### config.mk
export PLATFORM = ihp-sg13g2
export DESIGN_NAME = watch_mode_ctrl
export DESIGN_NICKNAME = d
export VERILOG_FILES = /design/src/rtl/watch_pkg.sv /design/src/rtl/watch_idle_timer.sv /design/src/rtl/watch_mode_ctrl.sv
export SDC_FILE = /design/constraint.sdc
export NUM_CORES = 1
export LEC_CHECK = 0
export ABC_AREA = 1
export BUFFER_PORTS_ARGS = -buffer_cell sg13g2_buf_2
export CAP_MARGIN = 30
export CORE_UTILIZATION = 40
export CTS_BUF_LIST = sg13g2_buf_2
export DETAILED_ROUTE_END_ITERATION = 10
export HOLD_SLACK_MARGIN = 0.15
export PLACE_DENSITY_LB_ADDON = 0.2
export SLEW_MARGIN = 0
export SYNTH_ARGS = -nofsm -noshare
export SYNTH_HDL_FRONTEND = slang
export SYNTH_SLANG_ARGS = --single-unit
### constraint.sdc
create_clock -name clk -period 1.35 [get_ports clk]
set_clock_uncertainty 0.1 [all_clocks]
set_input_delay 0.2025 -clock clk [delete_from_list [all_inputs] [get_ports clk]]
set_output_delay 0.2025 -clock clk [all_outputs]
set_load 0.03 [all_outputs]
### src/rtl/watch_pkg.sv
// Shared types and button indices for the watch UI controller.
package watch_pkg;

  typedef enum logic [2:0] {
    SHOW_TIME    = 3'd0,
    SET_HOUR     = 3'd1,
    SET_MIN      = 3'd2,
    SET_SEC      = 3'd3,
    SHOW_ALARM   = 3'd4,
    SET_ALM_HOUR = 3'd5,
    SET_ALM_MIN  = 3'd6,
    STOPWATCH    = 3'd7
  } mode_t;

  typedef enum logic [1:0] {
    FLD_NONE = 2'd0,
    FLD_HOUR = 2'd1,
    FLD_MIN  = 2'd2,
    FLD_SEC  = 2'd3
  } field_t;

  localparam logic [2:0] BTN_MODE  = 3'd0;
  localparam logic [2:0] BTN_SET   = 3'd3;
  localparam logic [2:0] BTN_UP    = 3'd4;
  localparam logic [2:0] BTN_DOWN  = 3'd5;
  localparam logic [2:0] BTN_START = 3'd6;
  localparam logic [2:0] BTN_CLEAR = 3'd7;

  function automatic logic is_alarm_edit(mode_t m);
    return (m == SET_ALM_HOUR) || (m == SET_ALM_MIN);
  endfunction

  function automatic logic is_edit(mode_t m);
    return (m == SET_HOUR) || (m == SET_MIN) || (m == SET_SEC) || is_alarm_edit(m);
  endfunction

  function automatic field_t field_of(mode_t m);
    case (m)
      SET_HOUR, SET_ALM_HOUR: return FLD_HOUR;
      SET_MIN, SET_ALM_MIN:   return FLD_MIN;
      SET_SEC:                return FLD_SEC;
      default:                return FLD_NONE;
    endcase
  endfunction

endpackage

### src/rtl/watch_idle_timer.sv
// Counts 1 Hz ticks while enabled; pulses expired on the tick that reaches TIMEOUT_S.
module watch_idle_timer #(
  parameter int unsigned TIMEOUT_S = 30
) (
  input  logic clk,
  input  logic rst_n,
  input  logic tick,
  input  logic clr,
  input  logic en,
  output logic expired
);

  localparam int unsigned W = $clog2(TIMEOUT_S + 1);
  localparam logic [W-1:0] LAST = W'(TIMEOUT_S - 1);

  logic [W-1:0] cnt;

  // clr beats a coincident tick, so a button press on the final tick cancels expiry
  always_ff @(posedge clk or negedge rst_n) begin
    if (!rst_n) begin
      cnt     <= '0;
      expired <= 1'b0;
    end else begin
      expired <= 1'b0;
      if (clr || !en) begin
        cnt <= '0;
      end else if (tick) begin
        cnt     <= cnt + W'(1);
        expired <= (cnt == LAST);
      end
    end
  end

endmodule

### src/rtl/watch_mode_ctrl.sv
// Watch UI sequencer: decodes button events into mode changes and edit strobes.
module watch_mode_ctrl
  import watch_pkg::*;
#(
  parameter int unsigned TIMEOUT_S = 30
) (
  input  logic       clk,
  input  logic       rst_n,
  input  logic       btn_evt,
  input  logic [2:0] btn_id,
  input  logic       tick_1hz,
  input  logic       alarm_ringing,
  output mode_t      mode,
  output logic [1:0] edit_field,
  output logic       edit_alarm,
  output logic       inc_pls,
  output logic       dec_pls,
  output logic       sec_clr_pls,
  output logic       sw_run,
  output logic       sw_clr_pls,
  output logic       alarm_en,
  output logic       alarm_ack_pls,
  output logic       blink
);

  mode_t nxt;
  logic  inc, dec, sec_clr, sw_clr, ack, run_tgl, alm_tgl;
  logic  expired;

  // Every state change is caused either by a button event or by expiry.
  watch_idle_timer #(.TIMEOUT_S(TIMEOUT_S)) u_idle (
    .clk     (clk),
    .rst_n   (rst_n),
    .tick    (tick_1hz),
    .clr     (btn_evt | expired),
    .en      (is_edit(mode)),
    .expired (expired)
  );

  always_comb begin
    nxt     = mode;
    inc     = 1'b0;
    dec     = 1'b0;
    sec_clr = 1'b0;
    sw_clr  = 1'b0;
    ack     = 1'b0;
    run_tgl = 1'b0;
    alm_tgl = 1'b0;
    if (btn_evt) begin
      if (alarm_ringing) begin
        ack = 1'b1;
      end else begin
        case (mode)
          SHOW_TIME: begin
            if (btn_id == BTN_MODE)     nxt = SHOW_ALARM;
            else if (btn_id == BTN_SET) nxt = SET_HOUR;
          end
          SET_HOUR, SET_MIN: begin
            case (btn_id)
              BTN_MODE: nxt = SHOW_TIME;
              BTN_SET:  nxt = (mode == SET_HOUR) ? SET_MIN : SET_SEC;
              BTN_UP:   inc = 1'b1;
              BTN_DOWN: dec = 1'b1;
              default: ;
            endcase
          end
          SET_SEC: begin
            if (btn_id == BTN_MODE || btn_id == BTN_SET)    nxt = SHOW_TIME;
            else if (btn_id == BTN_UP || btn_id == BTN_DOWN) sec_clr = 1'b1;
          end
          SHOW_ALARM: begin
            if (btn_id == BTN_MODE)       nxt = STOPWATCH;
            else if (btn_id == BTN_SET)   nxt = SET_ALM_HOUR;
            else if (btn_id == BTN_CLEAR) alm_tgl = 1'b1;
          end
          SET_ALM_HOUR, SET_ALM_MIN: begin
            case (btn_id)
              BTN_MODE: nxt = SHOW_ALARM;
              BTN_SET:  nxt = (mode == SET_ALM_HOUR) ? SET_ALM_MIN : SHOW_ALARM;
              BTN_UP:   inc = 1'b1;
              BTN_DOWN: dec = 1'b1;
              default: ;
            endcase
          end
          STOPWATCH: begin
            if (btn_id == BTN_MODE)       nxt = SHOW_TIME;
            else if (btn_id == BTN_START) run_tgl = 1'b1;
            else if (btn_id == BTN_CLEAR) sw_clr = !sw_run;
          end
          default: ;
        endcase
      end
    end else if (expired) begin
      nxt = is_alarm_edit(mode) ? SHOW_ALARM : SHOW_TIME;
    end
  end

  always_ff @(posedge clk or negedge rst_n) begin
    if (!rst_n) begin
      mode          <= SHOW_TIME;
      edit_field    <= '0;
      edit_alarm    <= 1'b0;
      inc_pls       <= 1'b0;
      dec_pls       <= 1'b0;
      sec_clr_pls   <= 1'b0;
      sw_run        <= 1'b0;
      sw_clr_pls    <= 1'b0;
      alarm_en      <= 1'b0;
      alarm_ack_pls <= 1'b0;
      blink         <= 1'b0;
    end else begin
      mode          <= nxt;
      edit_field    <= field_of(nxt);
      edit_alarm    <= is_alarm_edit(nxt);
      inc_pls       <= inc;
      dec_pls       <= dec;
      sec_clr_pls   <= sec_clr;
      sw_clr_pls    <= sw_clr;
      alarm_ack_pls <= ack;
      if (run_tgl) sw_run   <= !sw_run;
      if (alm_tgl) alarm_en <= !alarm_en;
      if (!is_edit(nxt))    blink <= 1'b0;
      else if (nxt != mode) blink <= 1'b1;
      else if (tick_1hz)    blink <= !blink;
    end
  end

endmodule

==> impl_results.md, run 1 <==
- Outcome: finished, final reports clean
- Vias/cell: 5.35
- Netlist cell types: 20
- Min Tclk post-route: 1.26 ns
- Root Buffer: buf_2
- Dominant cell by count in the synthesized netlist: nand2_1
- Multi-input logic area: 949 um^2
- Vias: 1028
- Chip Width: 107 um
- # Taps: 0
- Clock Latency Late Sink: 0.19 ns
- Fmax: 796 MHz
- Synthesized area: 2040 um^2
- Maximum clock path buffer count: 2
- Hold WS: 0.157 ns
- Clock transition at path regs: 0.05 ns
- Synthesized area per cell: 14.0 um^2
- Worst Path Arrival: 1.21 ns
- Flip-flop and latch count after synthesis: 20
- Fin nets: 202
- Final setup viols: 0
- Wire length after detailed routing: 3660 um
- Largest reg by FF count: u_idle.cnt
- Top-area cell type share of the netlist area: 47.9%
- Yosys Warn Count: 1
- Total of fill cells in the finished design: 304
- Mapped Cells: 146
- Share of the yosys chip area belonging to registers: 47.9%
- H-tree Lvls: 2
- Synth cell count leaders: 31 x nand2_1, 23 x nor2_1, 20 x dfrbpq_1, 19 x inv_1, 10 x nand2_2
- Pin count of the biggest net entering global routing: 9
- First-pass DRT Iterations: 4
- Area growth from synthesis to layout: 20.7%
- Tcrit/Tclk final: 93.0%
- Top_reg_cell synth: dfrbpq_1
- Syn nets: 154
- Final hold viol count: 0
- Regs by FF count: u_idle.cnt (5), mode (3), edit_field (2)
- Yosys top cell by area: dfrbpq_1
- Core area: 4830 um^2
- Fraction of layout cells with a size suffix above 1: 26.0%
- Max capacitance violation total: 0
- Leakage power: 155 nW
- Total design power: 1.48 mW
- Max VDD drop: 9.96 mV
- Worst-margin pin slew: 0.202 ns
- Max Slew Vio Count: 0
- Final std cells w/o fill: 192
- Routed Antenna Nets: 0
- Dpl ws: -0.00424 ns
- Final worst slack: 0.0944 ns
- Core Util, Final: 51.1%
- ANT cells: 0
- Top Ports: 22
- Max-fanout violation count: 0
- Startpoint types: input port
- Drt wl/cell: 19.1 um
- Hold Path Class: in -> reg
- Reg area: 983 um^2
- First-pass GRT wire length: 5930 um
- # DRC: 0
- Critical path type: in -> reg
- Placed cells: 175
- Crit path capture type: flop
- Num rows: 18
- Die Y: 107 um
- Die area: 11300 um^2
- CP Max Fanout: 3
- DR iter-0 viols: 73
- GRT Residual Overflow: 0
- TritonCTS buffer count: 5
- Final GP Congestion: 0.463
- Initial Utilization: 42.3%
- I/O Buffers: 21
- WP data required: 1.30 ns
- CTS tree: done
- Initial antenna violation count: 0
- Hpwl dp: 2970 um
- Vias in the first global route: 1049
- Max FFs per register: 5
- Slew HR: 92.0%
- Synth top area cells: dfrbpq_1 48%, nand2_1 11%, nor2_1 8.2%
- PwrDens: 601 nW/um^2
- Unrepaired setup endpoints after global routing: no
- Clk sinks: 20
- Global Route Usage Sum: 4.91%
[kinds of logic after synthesis]
logic type	Yosys count	share of synthesized area (%)
AND/OR/NAND/NOR	98	41.3
AO/OA/AOI/OAI	3	1.42
flip-flops	20	47.9
XOR/XNOR	4	2.84
buffers and inverters	21	6.57
[layer usage]
layer	routed length (um)	vias up	GRT usage [%]
Metal5	0	-	0
Metal3	1560	12	7.45
Metal2	2040	448	12.9
Metal1	-	568	-
Metal4	62	0	0
[cell type report]
| type | count | area share (%) |
|---|---|---|
| multi-input cells | 105 | 38.5 |
| repair buffers | 42 | 15.4 |
| inverters | 20 | 4.49 |
| flip-flops and latches | 20 | 39.9 |
| clock buffers | 5 | 1.84 |
[placed cells by master (no fill, tap or decap), types with 2 or more instances in the layout]
cell,synthesis,routed
nor2_1,23,20
buf_2,0,26
xnor2_1,3,3
nor2_2,4,7
inv_1,19,19
nand3_1,8,8
a21oi_1,2,2
nand4_1,3,3
nor2b_1,3,3
dlygate4sd3_1,0,4
nor3_2,1,2
nor3_1,8,7
dfrbpq_2,0,2
buf_1,0,17
nand2_2,10,10
nand2_1,31,31
nor4_1,4,4
nor2b_2,2,2
dfrbpq_1,20,18
[report_power, final]
part	internal [mW]	switching, mW	total [mW]
Combinational	0.155	0.236	0.391
Sequential	0.877	0.0241	0.902
Clock	0.0736	0.116	0.190
Total	1.11	0.376	1.48
[through the flow]
stage / setup TNS (ns) / area, um^2
3_3_place_gp: 0 / 2280
6_report: 0 / 2470
4_1_cts: 0 / 2400
2_1_floorplan: 0 / 2040
3_5_place_dp: -0.00424 / 2280
5_1_grt: 0 / 2470
[critical path, cell delays in order]
cell and delay (ns):
dlygate4sd3_1 0.35, buf_2 0.09, nand2_1 0.09, nor2_1 0.12, nand2_1 0.07, inv_1 0.06
nand2_1 0.08, inv_1 0.06, nor2_1 0.04, nor3_1 0.07
[timing repair]
| item | CTS | global route |
|---|---|---|
| setup buffers | 2 | 6 |
| pin swaps | 0 | 3 |
| resized for setup | 0 | 6 |
| endpoints found under the setup margin | 1 | 2 |
| endpoints found under the hold margin | 5 | 0 |
| hold buffers | 4 | 0 |
[final timing paths]
path / startpoint / to / slack (ns) / cells past startpoint
worst max-delay path: tick_1hz / u_idle.cnt[4] / 0.09 / 10
worst min-delay path: btn_id[0] / alarm_en / 0.16 / 3
worst max register to register: mode[0] / blink / 0.12 / 13
worst min register to register: alarm_en / alarm_en / 0.18 / 1
max in group asynchronous: rst_n / alarm_en / 0.70 / 2
min in group asynchronous: rst_n / mode[1] / 0.17 / 1
No activity file was read; power rests on OpenSTA's default activity.
==> inputs of run 2 (changes only) <==
- CTS_CLUSTER_SIZE: default -> 7
- RECOVER_POWER: default -> 100
==> run 2 against run 1 <==
  * Largest cell class unchanged
  * Design area fell by 1.2%
  * Combinational power fell by 4%
  * Wire length fell by 0.93%
  * Non-clock buffer count did not move
  * Global-route usage did not move
  * Count of clock-buffer cells in the layout did not move
  * Die area did not move
  * Sequential power barely moved
  * Critical path depth did not move
  * First-iteration DRC count fell by 8.2%
  * Worst setup slack got worse by 0.00062 ns
  * Cell count did not move
==> impl_results.md, run 2 (synthesis results as in run 1) <==
- Outcome: finished, final reports clean
- Worst-margin pin slew: 0.225 ns
- Area growth from synthesis to layout: 19.2%
- Min Tclk post-route: 1.26 ns
- Drt wl/cell: 18.9 um
- GRT Metal2 Usage: 12.9%
- Unrepaired setup endpoints after global routing: no
- Max Slew Vio Count: 0
- Clock Power Share: 12.9%
- GRT Metal3 Usage: 7.45%
- Largest reg by FF count: u_idle.cnt
- Tcrit/Tclk final: 93.1%
- Initial antenna violation count: 0
- Logic gate share of total power: 25.7%
- I/O Buffers: 21
- Finished Cell Area: 2440 um^2
- Top Ports: 22
- Multi-input logic area: 945 um^2
- Most Used Layer, Global Route: Metal2
- Final hold viol count: 0
- Metal4 usage in global routing: 0%
- Clock Latency Late Sink: 0.19 ns
- DR iter-0 viols: 67
- Vias in the first global route: 1049
- Final std cells w/o fill: 192
- # DRC: 0
- Worst Path Arrival: 1.21 ns
- # Taps: 0
- Maximum clock path buffer count: 2
- Core area: 4830 um^2
- H-tree Lvls: 2
- Net Sw Frac: 25.4%
- Num rows: 18
- Clk sinks: 20
- Final setup viols: 0
- WP data required: 1.31 ns
- Most frequent cells in the layout: 32 x nand2_1, 32 x buf_1, 20 x nor2_1
- Global Route Usage Sum: 4.91%
- Area after DPL: 2280 um^2
- Psw: 0.373 mW
- Final GP Congestion: 0.463
- Routed Antenna Nets: 0
- Fraction of layout cells with a size suffix above 1: 17.7%
- Pin count of the biggest net entering global routing: 9
- Hold Path Class: in -> reg
- Hpwl dp: 2970 um
- Slew HR: 91.0%
- Vias: 1023
- Hold WS: 0.157 ns
- Max-fanout violation count: 0
- Fmax: 796 MHz
- Max FFs per register: 5
- ANT cells: 0
- Placed cells: 175
- First-pass DRT Iterations: 4
- CP Max Fanout: 3
- Total of fill cells in the finished design: 307
- Regs by FF count: u_idle.cnt (5), mode (3), edit_field (2)
- Leakage power: 155 nW
- Clock transition at path regs: 0.05 ns
- Setup TNS after final layout: 0 ns
- Fin nets: 202
- Int Power: 1.09 mW
- Reg area: 983 um^2
- Die area: 11300 um^2
- CTS tree: done
- Max VDD drop: 9.95 mV
- TritonCTS buffer count: 5
- PwrDens: 602 nW/um^2
- Wire length after detailed routing: 3630 um
- Die Y: 107 um
- Vias/cell: 5.33
- First-pass GRT wire length: 5930 um
- Max capacitance violation total: 0
- Startpoint types: input port
- Critical path type: in -> reg
- Crit path capture type: flop
- Root Buffer: buf_2
- Chip Width: 107 um
- Initial Utilization: 42.3%
- Reg power frac: 61.4%
- GRT Residual Overflow: 0
-- run 2: cell count changes in the layout (fill, tap and decap cells not counted) --
cell     before  now
buf_1        17   32
buf_2        26   11
nand2_1      31   32
nand2_2      10    9
-- run 2: repair_timing --
item,in CTS,in global routing
pin swaps,0,3
endpoints found under the setup margin,1,2
hold buffers,4,0
setup buffers,2,6
endpoints found under the hold margin,5,0
resized for setup,0,6
-- run 2: worst paths after layout --
path                            slack [ns]  cells past startpoint       endpoint      start
worst max-delay path                  0.09                     10  u_idle.cnt[4]   tick_1hz
worst min-delay path                  0.16                      3       alarm_en  btn_id[0]
worst max register to register        0.11                     11          blink    mode[2]
worst min register to register        0.18                      1       alarm_en   alarm_en
max in group asynchronous             0.61                      2       alarm_en      rst_n
min in group asynchronous             0.26                      1        mode[1]      rst_n
-- run 2: final cells by class --
class	count	share of cell area [%]
sequential	20	40.4
multi-input combinational	105	38.8
timing repair buffer	42	14.4
inverter	20	4.54
clock buffer	5	1.86
-- run 2: power by group through the flow --
stage	Combinational, mW	Sequential [mW]	Clock (mW)
after floorplan	0.187	0.964	0
after global placement	0.345	0.917	0
after detailed placement	0.351	0.917	0
after CTS	0.368	0.903	0.197
after global routing	0.423	0.904	0.216
final	0.377	0.901	0.190
-- run 2: critical path: stages --
cell and delay (ns):
dlygate4sd3_1 0.35, buf_2 0.09, nand2_1 0.09, nor2_1 0.12, nand2_1 0.07, inv_1 0.06
nand2_1 0.08, inv_1 0.06, nor2_1 0.04, nor3_1 0.07
-- run 2: per-layer routing --
layer   wire length (um)  share of wire [%]  up-vias
Metal3              1540                 43       10
Metal1                 -                  -      569
Metal2              2020                 56      444
Metal4                58                1.6        0
Metal5                 0                  0        -
-- run 2: metrics by stage --
step                      util (%)  setup WS [ns]  total power [mW]
after floorplan                  -         0.0569              1.15
after global placement        47.1         0.0256              1.26
after detailed placement      47.1       -0.00424              1.27
after CTS                     49.7         0.0342              1.47
after global routing          50.4        0.00857              1.54
final                         50.4         0.0938              1.47
